===== src/rtl/fp_lsu_pkg.sv =====
// fp_lsu shared definitions: FSM encoding and the word byte-enable.
// Imported by fp_lsu.
package fp_lsu_pkg;

  typedef enum logic [1:0] {
    IDLE = 2'd0,
    REQ  = 2'd1,
    WAIT = 2'd2,
    DONE = 2'd3
  } state_e;

  localparam logic [3:0] BE_WORD = 4'hF;

endpackage


===== src/rtl/fp_lsu.sv =====
// FLW/FSW memory-side LSU: one word transaction in flight, stalls the core.
// FP_LSU_TIMEOUT_EN adds a REQ/WAIT watchdog of TIMEOUT_CYCLES cycles.
module fp_lsu
  import fp_lsu_pkg::*;
#(
  parameter int unsigned AW             = 32,
  parameter int unsigned TIMEOUT_CYCLES = 64
) (
  input  logic          clk,
  input  logic          rst_n,
  input  logic          req_valid,
  output logic          req_ready,
  input  logic          req_store,
  input  logic [AW-1:0] req_addr,
  input  logic [31:0]   req_wdata,
  input  logic [4:0]    req_rd,
  output logic          stall,
  output logic          mem_req,
  input  logic          mem_gnt,
  output logic          mem_we,
  output logic [AW-1:0] mem_addr,
  output logic [31:0]   mem_wdata,
  output logic [3:0]    mem_be,
  input  logic          mem_rvalid,
  input  logic [31:0]   mem_rdata,
  output logic          fp_we,
  output logic [31:0]   fp_wd,
  output logic [4:0]    fp_rd,
  output logic          lsu_err
);

  state_e        state_q, state_d;
  logic          store_q, store_d;
  logic [AW-1:0] addr_q, addr_d;
  logic [31:0]   wdata_q, wdata_d;
  logic [31:0]   fp_wd_q, fp_wd_d;
  logic [4:0]    rd_q, rd_d;
  logic          err_q, err_d;
  logic          aligned;
  logic          busy;
  logic          accept;
  logic          to_hit;

  assign aligned = (req_addr[1:0] == 2'b00);
  assign busy    = (state_q == REQ) || (state_q == WAIT);
  assign accept  = (state_q == IDLE) && req_valid && aligned;

`ifdef FP_LSU_TIMEOUT_EN
  localparam int unsigned CW = $clog2(TIMEOUT_CYCLES + 1);

  logic [CW-1:0] cnt_q, cnt_d;

  always_comb begin
    cnt_d = cnt_q;
    if (accept)
      cnt_d = '0;
    else if (busy)
      cnt_d = cnt_q + 1'b1;
  end

  // Fires on the last allowed busy cycle, so REQ+WAIT lasts TIMEOUT_CYCLES
  assign to_hit = busy && (cnt_q == CW'(TIMEOUT_CYCLES - 1));

  always_ff @(posedge clk or negedge rst_n) begin
    if (!rst_n)
      cnt_q <= '0;
    else
      cnt_q <= cnt_d;
  end
`else
  assign to_hit = 1'b0;
`endif

  always_comb begin
    state_d = state_q;
    store_d = store_q;
    addr_d  = addr_q;
    wdata_d = wdata_q;
    rd_d    = rd_q;
    fp_wd_d = fp_wd_q;
    err_d   = 1'b0;
    unique case (state_q)
      IDLE: begin
        if (req_valid && aligned) begin
          store_d = req_store;
          addr_d  = {req_addr[AW-1:2], 2'b00};
          wdata_d = req_wdata;
          rd_d    = req_rd;
          state_d = REQ;
        end else if (req_valid) begin
          err_d = 1'b1;
        end
      end
      REQ: begin
        if (mem_gnt) begin
          state_d = WAIT;
        end else if (to_hit) begin
          state_d = IDLE;
          err_d   = 1'b1;
        end
      end
      WAIT: begin
        if (mem_rvalid) begin
          state_d = DONE;
          if (!store_q)
            fp_wd_d = mem_rdata;
        end else if (to_hit) begin
          state_d = IDLE;
          err_d   = 1'b1;
        end
      end
      DONE: state_d = IDLE;
      default: state_d = IDLE;
    endcase
  end

  always_ff @(posedge clk or negedge rst_n) begin
    if (!rst_n) begin
      state_q <= IDLE;
      store_q <= 1'b0;
      addr_q  <= '0;
      wdata_q <= '0;
      rd_q    <= '0;
      fp_wd_q <= '0;
      err_q   <= 1'b0;
    end else begin
      state_q <= state_d;
      store_q <= store_d;
      addr_q  <= addr_d;
      wdata_q <= wdata_d;
      rd_q    <= rd_d;
      fp_wd_q <= fp_wd_d;
      err_q   <= err_d;
    end
  end

  assign req_ready = (state_q == IDLE);
  assign stall     = busy || accept;
  assign mem_req   = (state_q == REQ);
  assign mem_we    = (state_q == REQ) && store_q;
  assign mem_addr  = addr_q;
  assign mem_wdata = wdata_q;
  assign mem_be    = BE_WORD;
  assign fp_we     = (state_q == DONE) && !store_q;
  assign fp_wd     = fp_wd_q;
  assign fp_rd     = rd_q;
  assign lsu_err   = err_q;

endmodule


===== config.mk =====
export PLATFORM = ihp-sg13g2
export DESIGN_NAME = fp_lsu
export DESIGN_NICKNAME = d
export VERILOG_FILES = /design/src/rtl/fp_lsu_pkg.sv /design/src/rtl/fp_lsu.sv
export SDC_FILE = /design/constraint.sdc
export NUM_CORES = 1
export LEC_CHECK = 0
export BUFFER_PORTS_ARGS = -buffer_cell sg13g2_buf_2
export CAP_MARGIN = 5
export CORE_MARGIN = 20
export CORE_UTILIZATION = 45
export CTS_CLUSTER_SIZE = 6
export DETAILED_ROUTE_END_ITERATION = 7
export PLACE_DENSITY = 0.81
export SLEW_MARGIN = 10
export SYNTH_ARGS = -nofsm -noshare
export SYNTH_HDL_FRONTEND = slang
export SYNTH_SLANG_ARGS = --single-unit

===== constraint.sdc =====
create_clock -name clk -period 1.27 [get_ports clk]
set_clock_uncertainty 0.2 [all_clocks]
set_input_delay 0.0635 -clock clk [delete_from_list [all_inputs] [get_ports clk]]
set_output_delay 0.0635 -clock clk [all_outputs]
set_load 0.02 [all_outputs]

* Word-level counts from Yosys, hierarchy flattened
Cells that the tools add are included.
Storage, ports and cells: bits in registers 103, input port bits 107, word-level logic and storage cells 34
Cells by class: equal/unequal tests 6, muxes and demuxes 7, bitwise operators 1, reduce and logical (&&, ||, !) cells 13
Operator list (number):
- $pmux 2 s4 | 1
- $mux 2 | 3
- $reduce_and 3->1 | 2
- $logic_and 1x1->1 | 5
- $eq 2x2->1 const B | 2
- $logic_not 2->1 | 2
- $ne 2x1->1 const B | 2
- $mux 1 | 3
- $eq 2x1->1 const B | 1
- $logic_or 1x1->1 | 2
- $ne 2x2->1 const B | 1
- $reduce_and 2->1 | 1
- $logic_not 1->1 | 1
- $not 1->1 | 1

* Logic depth before layout (Yosys ltp)
Gate-level depths: netlist (run 1).
word-level depth 4, depth in mapped cells 8, gate-level depth less buffers 4

* Worst setup path after synthesis (run 1)
Ideal clock, no wire load.
path type reg2reg, start point register state_q[1], end point register rd_q[3] (netlist: fp_rd[3]), library setup time 0.119 ns, data arrival time 0.952 ns, required time 0.951 ns, path slack -0.001 ns, stages on the path, launching flop included 9, clock period less this slack 1.271 ns, path through dfrbpq_1 > buf_8 > or2_1 > inv_1 > nand3_1 > buf_4 > buf_8 > buf_8 > mux2_1
Between the ends: longest elaborated chain between the ends 2
Ends and longest elaborated chain:
- start: declaration | line fp_lsu.sv:32 | state_e state_q, state_d;
- start signal: assignment | line fp_lsu.sv:127 | state_q <= state_d;
- $logic_not 2->1
- named net req_ready | line fp_lsu.sv:12 | output logic req_ready,
- $reduce_and 2->1 (no line)
- end signal: assignment | line fp_lsu.sv:131 | rd_q <= rd_d;
- end: declaration | line fp_lsu.sv:37 | logic [4:0] rd_q, rd_d;
The timed path passes the listed nets, and every way through them passes these cells. A chain may end at the register's enable or synchronous reset.

* Worst setup path in the final report (run 1)
start point register state_q[1], end point register addr_q[13] (netlist: mem_addr[13])
Between the ends: longest elaborated chain between the ends 2
Ends and longest elaborated chain:
- $logic_not 2->1 | line fp_lsu.sv:82 | unique case (state_q)
- $reduce_and 2->1 (no line)
- end signal: assignment | line fp_lsu.sv:129 | addr_q <= addr_d;
- end: declaration | line fp_lsu.sv:34 | logic [AW-1:0] addr_q, addr_d;
No other way between the ends.

==> results of run 1 <==
==> worst max-delay path, cell delays in order (launching register included) <==
cell	delay, ns
sg13g2_dfrbpq_1	0.18
sg13g2_or2_1	0.12
sg13g2_inv_2	0.03
sg13g2_nand3_1	0.07
sg13g2_buf_4	0.10
sg13g2_buf_8	0.08
sg13g2_buf_8	0.09
sg13g2_buf_16	0.08
sg13g2_mux2_1	0.14
==> worst paths after layout <==
| path | to | depth (start not counted) | start |
|---|---|---|---|
| worst min-delay path | state_q[0] | 6 | req_addr[1] |
| min in group asynchronous | fp_wd[23] | 2 | rst_n |
| worst max-delay path | mem_addr[13] | 8 | state_q[1] |
| max in group asynchronous | fp_wd[8] | 4 | rst_n |
| worst min register to register | mem_wdata[21] | 1 | mem_wdata[21] |
| worst max register to register | mem_addr[13] | 8 | state_q[1] |
==> metrics by stage <==
step                utilization (%)  cell area [um^2]  hold slack (ns)  TNS (ns)
detailed placement             61.3              9390           0.0372  -0.00619
finish                         75.9             11600          -0.0147         0
global route                   75.9             11600          -0.0177  -0.00466
floorplan                         -              7300          -0.0489         0
global placement               61.3              9390           0.0338         0
CTS                            75.0             11500           -0.266         0
==> sequential cells by signal, indices dropped and copies added, names as in the netlist <==
register / cells
mem_addr: 30
state_q: 2
mem_wdata: 32
fp_wd: 32
lsu_err: 1
fp_rd: 5
store_q: 1
==> synthesized netlist by cell type <==
| cell type | n |
|---|---|
| sg13g2_mux2_1 | 100 |
| sg13g2_nand4_1 | 1 |
| sg13g2_nand3_1 | 1 |
| sg13g2_nor2b_1 | 1 |
| sg13g2_buf_4 | 6 |
| sg13g2_dfrbpq_1 | 103 |
| sg13g2_buf_8 | 3 |
| sg13g2_and3_1 | 1 |
| sg13g2_a21o_1 | 1 |
| sg13g2_tielo | 1 |
| sg13g2_nor3_1 | 2 |
| sg13g2_a21oi_1 | 3 |
| sg13g2_buf_1 | 10 |
| sg13g2_inv_1 | 5 |
| sg13g2_o21ai_1 | 2 |
| sg13g2_or2_1 | 1 |
| sg13g2_tiehi | 1 |
| sg13g2_nor2_1 | 2 |
==> routing by layer <==
metal / up-vias / wire, um / track usage, %
Metal5: - / 0 / 0
Metal1: 1661 / - / -
Metal2: 1549 / 11700 / 26.0
Metal4: 0 / 432 / 0.0320
Metal3: 62 / 8300 / 13.6
==> cell families after synthesis <==
group	count (synthesis)	synth area share [%]
flops	103	69.4
mux	100	24.9
buf+inv	24	3.54
simple gates	9	1.15
compound gates	6	0.798
other cells	2	0.200
==> final cells by class <==
cell class / instances / area share [%]
tie: 6 / 0.374
clock buffer: 17 / 3.37
inverter: 5 / 0.249
clock inverter: 9 / 0.421
timing repair buffer: 360 / 35.4
sequential: 103 / 43.4
multi-input combinational: 115 / 16.9
==> power groups by stage <==
stage	clock network, mW	logic (mW)	registers [mW]
final	1.73	4.04	7.13
after global routing	1.89	4.27	7.25
after CTS	1.77	3.98	7.11
after floorplan	0	1.18	7.91
after detailed placement	0	3.77	7.14
after global placement	0	3.71	7.09
==> timing repair <==
action	in CTS	in global routing
cloned	0	0
pin swaps	0	2
resized for setup	1	6
hold endpoints to repair	120	14
hold buffers	102	3
endpoints found under the setup margin	1	69
setup buffers	0	5
==> reports/qor.tcl, run 1 <==
set qor(timing.critical_path.required_ns) 1.28
set qor(synth.yosys.seq_area_share_pct) 69.4
set qor(route.vias.total) 3272
set qor(hold_violations) 1
set qor(max-clock-path-buffers) 2
set qor(die_height_um) 167
set qor(tap-cell-count) 0
set qor(finish.net_count) 715
set qor(hpwl_mm) 14.2
set qor(multiInputGateArea_um2) 1960
set qor(tritoncts) {built}
set qor(areaGrowthSynthToFinish_pct) 60.0
set qor(post_route_insts_no_fill) 615
set qor(final.hold.worst_slack_ns) -0.0147
set qor(grt_pass1_vias) 3421
set qor(cell_chosen_for_the_clock_root) {sg13g2_buf_4}
set qor(post_route_cells_drive_above_1_share_pct) 41.3
set qor(synth_area_leaders) {sg13g2_dfrbpq_1 69%, sg13g2_mux2_1 25%, sg13g2_buf_4 1.2%, sg13g2_buf_1 1.0%, sg13g2_buf_8 0.97%}
set qor(route.final.wire_length_mm) 20.4
set qor(sw_frac_of_total_pct) 25.9
set qor(vias_per_cell) 5.32
set qor(min_period_over_period_pct) 95.8
set qor(combinational_share_of_power_pct) 31.3
set qor(diodes) 0
set qor(routabilityCongestion) 0.603
set qor(netlist.top_cell.by_area) {sg13g2_dfrbpq_1}
set qor(detail_route.first_pass.iterations) 4
set qor(synth_seq_cells) 103
set qor(globalRouteTotalUtil_pct) 9.55
set qor(core_um2) 15300
set qor(setup.reg_to_reg.worst_slack_ns) 0.05
set qor(floorplan.rows) 32
set qor(fin_crit_ns) 1.22
set qor(worst_setup_path_start_kind) {register}
set qor(cts.clk_slew.worst_paths_ns) 0.04
set qor(grt_first_pass_wirelength_mm) 28.9
set qor(timing.setup.critical_path_class) {register to register}
set qor(worstPathMaxFanout) 8
set qor(synth_cells) 244
set qor(ant_nets) 0
set qor(outcome) {complete, but fails checks}
set qor(cellLeakagePower_nw) 358
set qor(worst_slew_pin_slew_ns) 0.235
set qor(netlist.area_leader.share_pct) 69.4
set qor(power.density_nw_per_um2) 1110
set qor(ff_latch_area_um2) 5050
set qor(report.final.slew_viol_count) 0
set qor(seqPwrFrac_pct) 55.3
set qor(preCtsSetupSlack_ns) -0.00619
set qor(chipWidth_um) 167
set qor(io_pins) 218
set qor(violations) {hold timing, fanout limit}
set qor(drc) 0
set qor(total_power_mw) 12.9
set qor(port_buffers) 211
set qor(hp-class) {primary input to register}
set qor(cap_viol_max_count) 0
set qor(share_clk_of_total_power_pct) 13.4
set qor(power_switching_mw) 3.34
set qor(drt_first_iter_violations) 195
set qor(max-slew-margin-rel_pct) 90.6
set qor(setup.worst_path.end_class) {register}
set qor(fmax_ghz) 0.822
set qor(mostFrequentLayoutCell) {sg13g2_buf_2}
set qor(synth-warning-count) 1
set qor(drv_fanout) 1
set qor(grt_antenna_before_repair) 0
set qor(dp_cells) 479
set qor(clock-sinks) 103
set qor(critical_path_arrival_ns) 1.23
set qor(wl_per_cell_um) 33.2
set qor(setup_ws_ns) 0.0530
set qor(finalSetupViolCount) 0
set qor(mostFrequentLayoutCells) {226 x sg13g2_buf_2, 105 x sg13g2_dlygate4sd3_1, 103 x sg13g2_dfrbpq_1, 100 x sg13g2_mux2_1, 21 x sg13g2_buf_8}
set qor(numCtsBuffers) 17
set qor(netlist-cell-type-count) 18
set qor(worst_skew_pair.late_latency_ns) 0.33
set qor(avgSynthCellArea_um2) 29.8
set qor(power.ir.vdd_worst_uv) 15700
set qor(pin_count_of_the_biggest_net_entering_global_routing) 17
set qor(die_area_um2) 27900
set qor(synth.cell_area_um2) 7270
set qor(initial_utilization_pct) 47.5
set qor(h_tree_depth_reported_by_cts) 4
set qor(num-fill-cells) 565
set qor(global_route.overflow_total) 0
set qor(p_int_mw) 9.56
No activity file was read; power rests on OpenSTA's default activity.
==> run 2, diff against run 1 <==
--- a/config.mk
+++ b/config.mk
@@ -8,8 +8,7 @@
 export BUFFER_PORTS_ARGS = -buffer_cell sg13g2_buf_2
-export CAP_MARGIN = 5
 export CORE_MARGIN = 20
-export CORE_UTILIZATION = 45
+export CORE_UTILIZATION = 42
 export CTS_CLUSTER_SIZE = 6
 export DETAILED_ROUTE_END_ITERATION = 7
-export PLACE_DENSITY = 0.81
+export PLACE_DENSITY = 0.79
 export SLEW_MARGIN = 10
==> constraint.sdc (replaced) <==
create_clock -name clk -period 1.05 [get_ports clk]
set_clock_uncertainty 0.2 [all_clocks]
set_input_delay 0 -clock clk [delete_from_list [all_inputs] [get_ports clk]]
set_output_delay 0 -clock clk [all_outputs]
set_load 0.02 [all_outputs]
==> run 2 against run 1 <==
Compared with the run above:
- the run ends with hold timing, fanout limit, setup timing unresolved
- setup slack got worse by 0.20 ns
- register-to-register slack got worse by 0.20 ns
- non-clock buffer count increased by 29
- clock power increased by 23%
- fmax increased by 1.9%
- critical path type unchanged
- via count increased by 2.3%
- largest power group unchanged
- critical endpoint is now mem_addr[12]
- first-iteration DRC count decreased by 30%
- total power increased by 24%
- highest routed layer unchanged
- sequential share of layout area decreased by 2.7 points
==> reports/qor.tcl, run 2 (synthesis gave the netlist of run 1 again) <==
set qor(setup_ws_ns) -0.144 ;# -0.197 ns
set qor(hpwl_mm) 14.0 ;# -1.5%
set qor(port_buffers) 211 ;# unchanged
set qor(finish.net_count) 744 ;# +4.1%
set qor(initial_utilization_pct) 43.2 ;# -4.3 points
set qor(wl_per_cell_um) 32.8 ;# -1.2%
set qor(report.final.slew_viol_count) 0 ;# unchanged
set qor(mostFrequentLayoutCells) {218 x sg13g2_buf_2, 122 x sg13g2_dlygate4sd3_1, 102 x sg13g2_dfrbpq_1, 100 x sg13g2_mux2_1, 28 x sg13g2_buf_8}
set qor(unrepaired_setup_endpoints_after_global_routing) {yes}
set qor(tap-cell-count) 0 ;# unchanged
set qor(kind_of_cell_with_the_highest_combined_delay_on_the_critical_path) {buffers and inverters}
set qor(sw_frac_of_total_pct) 25.8 ;# -0.052 points
set qor(drv_fanout) 1 ;# unchanged
set qor(dp_cells) 488 ;# +1.9%
set qor(combinational_share_of_power_pct) 32.9 ;# +1.6 points
set qor(max-slew-margin-rel_pct) 90.9 ;# +0.28 points
set qor(grt_antenna_before_repair) 0 ;# unchanged
set qor(critPathMaxStageDelay_ns) 0.19 ;# about the same
set qor(max-clock-path-buffers) 2 ;# unchanged
set qor(grt_pass1_vias) 3532 ;# +3.2%
set qor(fin_crit_ns) 1.19 ;# -0.0231 ns
set qor(numCtsBuffers) 17 ;# unchanged
set qor(vias_per_cell) 5.20 ;# -2.3%
set qor(io_pins) 218 ;# unchanged
set qor(worstPathMaxFanout) 7 ;# -1
set qor(p_int_mw) 11.9 ;# +24%
set qor(violations) {hold timing, fanout limit, setup timing}
set qor(worst_slew_pin_slew_ns) 0.228 ;# -0.00707 ns
set qor(route.final.wire_length_mm) 21.1 ;# +3.4%
set qor(share_clk_of_total_power_pct) 13.2 ;# -0.2 points
set qor(timing.setup.critical_path_class) {register to register}
set qor(total_power_mw) 16.0 ;# +24%
set qor(post_route_insts_no_fill) 644 ;# +4.7%
set qor(finalSetupViolCount) 105 ;# +105
set qor(h_tree_depth_reported_by_cts) 4 ;# unchanged
set qor(cts.clk_slew.worst_paths_ns) 0.04 ;# about the same
set qor(chipWidth_um) 172 ;# +2.7%
set qor(detail_route.first_pass.iterations) 4 ;# unchanged
set qor(worst_path_most_repeated_cell) {sg13g2_buf_16}
set qor(grt_first_pass_wirelength_mm) 28.7 ;# -0.65%
set qor(floorplan.rows) 34 ;# +6.3%
set qor(diodes) 0 ;# unchanged
set qor(clock-sinks) 103 ;# unchanged
set qor(fmax_ghz) 0.838 ;# +1.9%
set qor(critical_path.slowest_cell) {sg13g2_dfrbpq_2}
set qor(setup.worst_path.end_class) {register}
set qor(postLayoutCoreUtil_pct) 73.7 ;# -2.2 points
set qor(tritoncts) {built}
set qor(drc) 0 ;# unchanged
set qor(mostFrequentLayoutCell) {sg13g2_buf_2}
set qor(die_area_um2) 29400 ;# +5.4%
set qor(cap_viol_max_count) 0 ;# unchanged
set qor(num-fill-cells) 634 ;# +12%
set qor(pin_count_of_the_biggest_net_entering_global_routing) 17 ;# unchanged
set qor(core_um2) 16800 ;# +9.9%
set qor(ant_nets) 0 ;# unchanged
set qor(areaGrowthSynthToFinish_pct) 70.7
set qor(seqPwrFrac_pct) 53.9 ;# -1.4 points
set qor(setup-tns-final_ns) -8.14 ;# -8.14 ns
set qor(critical_path_arrival_ns) 1.20 ;# -0.03 ns
set qor(global_route.overflow_total) 0 ;# unchanged
set qor(timing.critical_path.required_ns) 1.06 ;# -0.22 ns
set qor(final.hold.worst_slack_ns) -0.136 ;# -0.122 ns
set qor(timing.critical_path.buf_inv) 4 ;# -1
set qor(power.density_nw_per_um2) 1290 ;# +16%
set qor(route.vias.total) 3347 ;# +2.3%
set qor(globalRouteTotalUtil_pct) 9.21 ;# -0.33 points
set qor(timing.critical_path.cells) {or2_1, inv_2, nand3_1, buf_2, buf_16, buf_16, mux2_1}
set qor(worst_setup_path_start_kind) {register}
set qor(power_switching_mw) 4.14 ;# +24%
set qor(cell_chosen_for_the_clock_root) {sg13g2_buf_4}
set qor(hold_violations) 2 ;# +1
set qor(drt_first_iter_violations) 137 ;# -30%
set qor(routabilityCongestion) 0.602 ;# about the same
set qor(die_height_um) 172 ;# +2.7%
set qor(hp-class) {primary input to register}
set qor(cellLeakagePower_nw) 421 ;# +17%
set qor(power.ir.vdd_worst_uv) 12300 ;# -22%
set qor(min_period_over_period_pct) 114 ;# +18 points
set qor(outcome) {complete, but fails checks}
set qor(worst_skew_pair.late_latency_ns) 0.33 ;# about the same
set qor(post_route_cells_drive_above_1_share_pct) 41.5 ;# +0.16 points
run 2: final cells by class:
type,instances,area [um^2],share of cell area [%]
Sequential cell,103,5050,40.7
Timing Repair Buffer,389,4870,39.2
Multi-Input combinational cell,115,1970,15.9
Clock buffer,17,392,3.16
Clock inverter,9,49.0,0.395
Tie cell,6,43.5,0.351
Inverter,5,41.7,0.336
run 2: worst paths after layout:
check | startpoint | to | slack, ns | cells after the start
setup / recovery | state_q[0] | mem_addr[12] | -0.14 | 7
setup reg to reg | state_q[0] | mem_addr[12] | -0.14 | 7
max in group asynchronous | rst_n | mem_addr[11] | 0.19 | 4
hold reg to reg | mem_addr[6] | mem_addr[6] | 0.12 | 1
min in group asynchronous | rst_n | mem_wdata[19] | 0.17 | 3
hold / removal | req_addr[0] | state_q[0] | -0.14 | 5
run 2: worst reg2reg max path: stages, from the launching register on:
cell and delay, ns:
sg13g2_dfrbpq_2 0.19, sg13g2_or2_1 0.12, sg13g2_inv_2 0.03, sg13g2_nand3_1 0.08, sg13g2_buf_2 0.12, sg13g2_buf_16 0.10, sg13g2_buf_16 0.08, sg13g2_mux2_1 0.15
run 2: metal layers:
layer / track usage [%] / up-vias / wire (um) / part of all wire (%)
Metal1: - / 1724 / - / -
Metal2: 25.2 / 1554 / 12200 / 58
Metal3: 12.8 / 69 / 8240 / 39
Metal4: 0.486 / 0 / 654 / 3.1
Metal5: 0 / - / 0 / 0
run 2: power groups by stage:
| stage | Clock, mW | Sequential [mW] | Combinational [mW] |
|---|---|---|---|
| 2_1_floorplan | 0 | 9.57 | 1.47 |
| 3_3_place_gp | 0 | 8.61 | 4.51 |
| 3_5_place_dp | 0 | 8.63 | 4.59 |
| 4_1_cts | 2.16 | 8.60 | 4.94 |
| 5_1_grt | 2.31 | 8.79 | 5.58 |
| 6_report | 2.12 | 8.63 | 5.28 |
run 2: through the flow:
step	instance area (um^2)	setup WS (ns)
after global routing	12400	-0.203
after floorplan	7390	-0.153
after CTS	11800	-0.162
after global placement	9470	-0.134
final	12400	-0.144
after detailed placement	9470	-0.161
run 2: what timing repair did:
action	in CTS	in global routing
pin swaps	1	3
resized for setup	14	36
hold buffers	104	18
endpoints found under the hold margin	149	21
setup buffers	3	5
setup endpoints to repair	105	105
==> run 3, diff against run 2 <==
--- a/config.mk
+++ b/config.mk
@@ -8,2 +8,3 @@
 export BUFFER_PORTS_ARGS = -buffer_cell sg13g2_buf_2
+export CORE_ASPECT_RATIO = 1.75
 export CORE_MARGIN = 20
==> constraint.sdc (replaced) <==
create_clock -name clk -period 1.05 [get_ports clk]
set_clock_uncertainty 0.2 [all_clocks]
set_input_delay 0.21 -clock clk [delete_from_list [all_inputs] [get_ports clk]]
set_output_delay 0.21 -clock clk [all_outputs]
set_load 0.02 [all_outputs]
==> run 3 against run 2 <==
Compared with the run above:
- the flow finishes with violations (fanout limit, setup timing)
- die area up 1.4%
- global-route usage is 1.7 points higher
- fmax fell by 15%
- highest routed layer is now Metal5
- largest cell class is now non-clock buffers
- sequential share of layout area down 3.1 points
- setup slack worse by 0.21 ns
- first-iteration DRC count up 120%
- utilization is 7.3 points higher
==> reports/qor.tcl, run 3 (synthesis gave the netlist of run 1 again) <==
set qor(grt_antenna_before_repair) 0 ;# unchanged
set qor(dp_cells) 492 ;# +0.82%
set qor(final.hold.worst_slack_ns) 0.0706 ;# +0.207 ns
set qor(worst_r2r_startpoint) {state_q[0]}
set qor(fmax_ghz) 0.714 ;# -15%
set qor(globalRouteTotalUtil_pct) 10.9 ;# +1.7 points
set qor(worstSetupStartpoint) {state_q[0]}
set qor(outcome) {complete, but fails checks}
set qor(ff2ff_path_depth) 8 ;# +1
set qor(floorplan.rows) 45 ;# +32%
set qor(clock-sinks) 103 ;# unchanged
set qor(finish.net_count) 733 ;# -1.5%
set qor(timing.critical_path.required_ns) 1.02 ;# -0.04 ns
set qor(hp-class) {primary input to asynchronous set/reset pin}
set qor(post_route_insts_no_fill) 633 ;# -1.7%
set qor(wl_per_cell_um) 44.1 ;# +35%
set qor(setup.reg_to_reg.worst_slack_ns) -0.35 ;# -0.21 ns
set qor(min_period_over_period_pct) 133 ;# +20 points
set qor(route.vias.total) 3893 ;# +16%
set qor(tap-cell-count) 0 ;# unchanged
set qor(port_buffers) 211 ;# unchanged
set qor(cts.clk_slew.worst_paths_ns) 0.03 ;# about the same
set qor(tritoncts) {built}
set qor(violations) {fanout limit, setup timing}
set qor(drc) 0 ;# unchanged
set qor(cap_viol_max_count) 0 ;# unchanged
set qor(fin_crit_ns) 1.40 ;# +0.207 ns
set qor(report.final.slew_viol_count) 0 ;# unchanged
set qor(cell_chosen_for_the_clock_root) {sg13g2_buf_8}
set qor(max-slew-margin-rel_pct) 90.1 ;# -0.84 points
set qor(worstPathMaxFanout) 7 ;# unchanged
set qor(die_height_um) 214 ;# +25%
set qor(unrepaired_setup_endpoints_after_global_routing) {yes}
set qor(setup.worst_path.end_class) {register}
set qor(numCtsBuffers) 17 ;# unchanged
set qor(initial_utilization_pct) 43.2 ;# +0.056 points
set qor(mostFrequentLayoutCells) {175 x sg13g2_buf_2, 103 x sg13g2_dlygate4sd3_1, 99 x sg13g2_mux2_1, 63 x sg13g2_buf_8, 63 x sg13g2_dfrbpq_1}
set qor(chipWidth_um) 139 ;# -19%
set qor(ant_nets) 0 ;# unchanged
set qor(routabilityCongestion) 0.585 ;# -2.8%
set qor(pin_count_of_the_biggest_net_entering_global_routing) 17 ;# unchanged
set qor(max-clock-path-buffers) 2 ;# unchanged
set qor(grt_first_pass_wirelength_mm) 33.4 ;# +16%
set qor(h_tree_depth_reported_by_cts) 4 ;# unchanged
set qor(hold_violations) 0 ;# -2
set qor(finalSetupViolCount) 107 ;# +1.9%
set qor(power.density_nw_per_um2) 1450 ;# +12%
set qor(worst_skew_pair.late_latency_ns) 0.30 ;# -0.03 ns
set qor(critical_path_arrival_ns) 1.38 ;# +0.18 ns
set qor(detail_route.first_pass.iterations) 4 ;# unchanged
set qor(setup_ws_ns) -0.351 ;# -0.207 ns
set qor(drt_first_iter_violations) 299 ;# +120%
set qor(die_area_um2) 29900 ;# +1.4%
set qor(diodes) 0 ;# unchanged
set qor(hpwl_mm) 14.9 ;# +6.6%
set qor(mostFrequentLayoutCell) {sg13g2_buf_2}
set qor(drv_fanout) 1 ;# unchanged
set qor(worst_setup_path_start_kind) {register}
set qor(global_route.overflow_total) 0 ;# unchanged
set qor(core_um2) 16800 ;# -0.13%
set qor(vias_per_cell) 6.15 ;# +18%
set qor(route.final.wire_length_mm) 27.9 ;# +32%
set qor(areaGrowthSynthToFinish_pct) 87.3
set qor(cellLeakagePower_nw) 401 ;# -4.8%
set qor(post_route_cells_drive_above_1_share_pct) 50.2 ;# +8.8 points
set qor(timing.setup.critical_path_class) {register to register}
set qor(io_pins) 218 ;# unchanged
set qor(power.ir.vdd_worst_uv) 22300 ;# +82%
set qor(grt_pass1_vias) 3753 ;# +6.3%
set qor(worst_slew_pin_slew_ns) 0.249 ;# +0.0212 ns
set qor(worst_r2r_endpoint) {mem_addr[19]}
==> run 3: cell count changes in the layout (fill, tap and decap cells not counted) <==
cell	delta
sg13g2_a21oi_1	-1
sg13g2_a21oi_2	+1
sg13g2_buf_1	-2
sg13g2_buf_16	+25
sg13g2_buf_2	-43
sg13g2_buf_4	-7
sg13g2_buf_8	+35
sg13g2_dfrbpq_1	-39
sg13g2_dfrbpq_2	+39
sg13g2_dlygate4sd3_1	-19
sg13g2_inv_2	+1
sg13g2_inv_8	-1
sg13g2_mux2_1	-1
sg13g2_mux2_2	+1
==> run 3: report_power, final <==
part / switching, mW / internal, mW
Sequential: 1.04 / 8.10
Combinational: 2.90 / 4.11
Clock: 1.27 / 2.31
==> run 3: stage by stage <==
stage                     util [%]  TNS, ns  power, mW  worst slack (ns)  cell area [um^2]
after floorplan                  -    -7.80       11.0            -0.153              7390
after global placement        57.0   -12.31       13.2            -0.154              9580
after detailed placement      57.1   -13.84       13.3            -0.177              9600
after CTS                     75.3   -13.14       17.4            -0.250             12700
after global routing          81.0   -33.56       20.3            -0.408             13600
final                         81.0   -28.66       19.7            -0.351             13600
==> run 3: timing repair <==
item                       in CTS  in global routing
resized for setup              41                113
setup buffers                  10                  5
hold buffers                  103                  0
hold endpoints to repair      104                  0
setup endpoints to repair     100                156
pin swaps                       2                  5
==> run 3: metal layers <==
layer	GRT usage, %	wire length [um]
Metal2	32.8	15700
Metal3	12.7	9820
Metal4	0.867	2270
Metal5	0	64
==> run 3: critical path, stage by stage, from the launching register on <==
cell,delay [ns]
sg13g2_dfrbpq_2,0.20
sg13g2_or2_1,0.14
sg13g2_buf_2,0.09
sg13g2_inv_2,0.04
sg13g2_nand3_1,0.12
sg13g2_buf_2,0.15
sg13g2_buf_16,0.10
sg13g2_buf_16,0.08
sg13g2_mux2_1,0.15
==> run 3: how the worst max path moves through the flow <==
stage | end | slack (ns) | cells after the start
after floorplan | fp_rd[3] | -0.15 | 8
after global placement | mem_wdata[11] | -0.15 | 6
after detailed placement | mem_wdata[1] | -0.18 | 6
after CTS | stall | -0.25 | 5
after global routing | mem_addr[19] | -0.41 | 8
final | mem_addr[19] | -0.35 | 8
==> run 3: layout make-up <==
class	count	area [um^2]
multi-input combinational	115	1980
fill	482	3190
inverter	5	30.8
timing repair buffer	378	5660
clock inverter	9	49.0
sequential	103	5120
clock buffer	17	749
tie	6	43.5
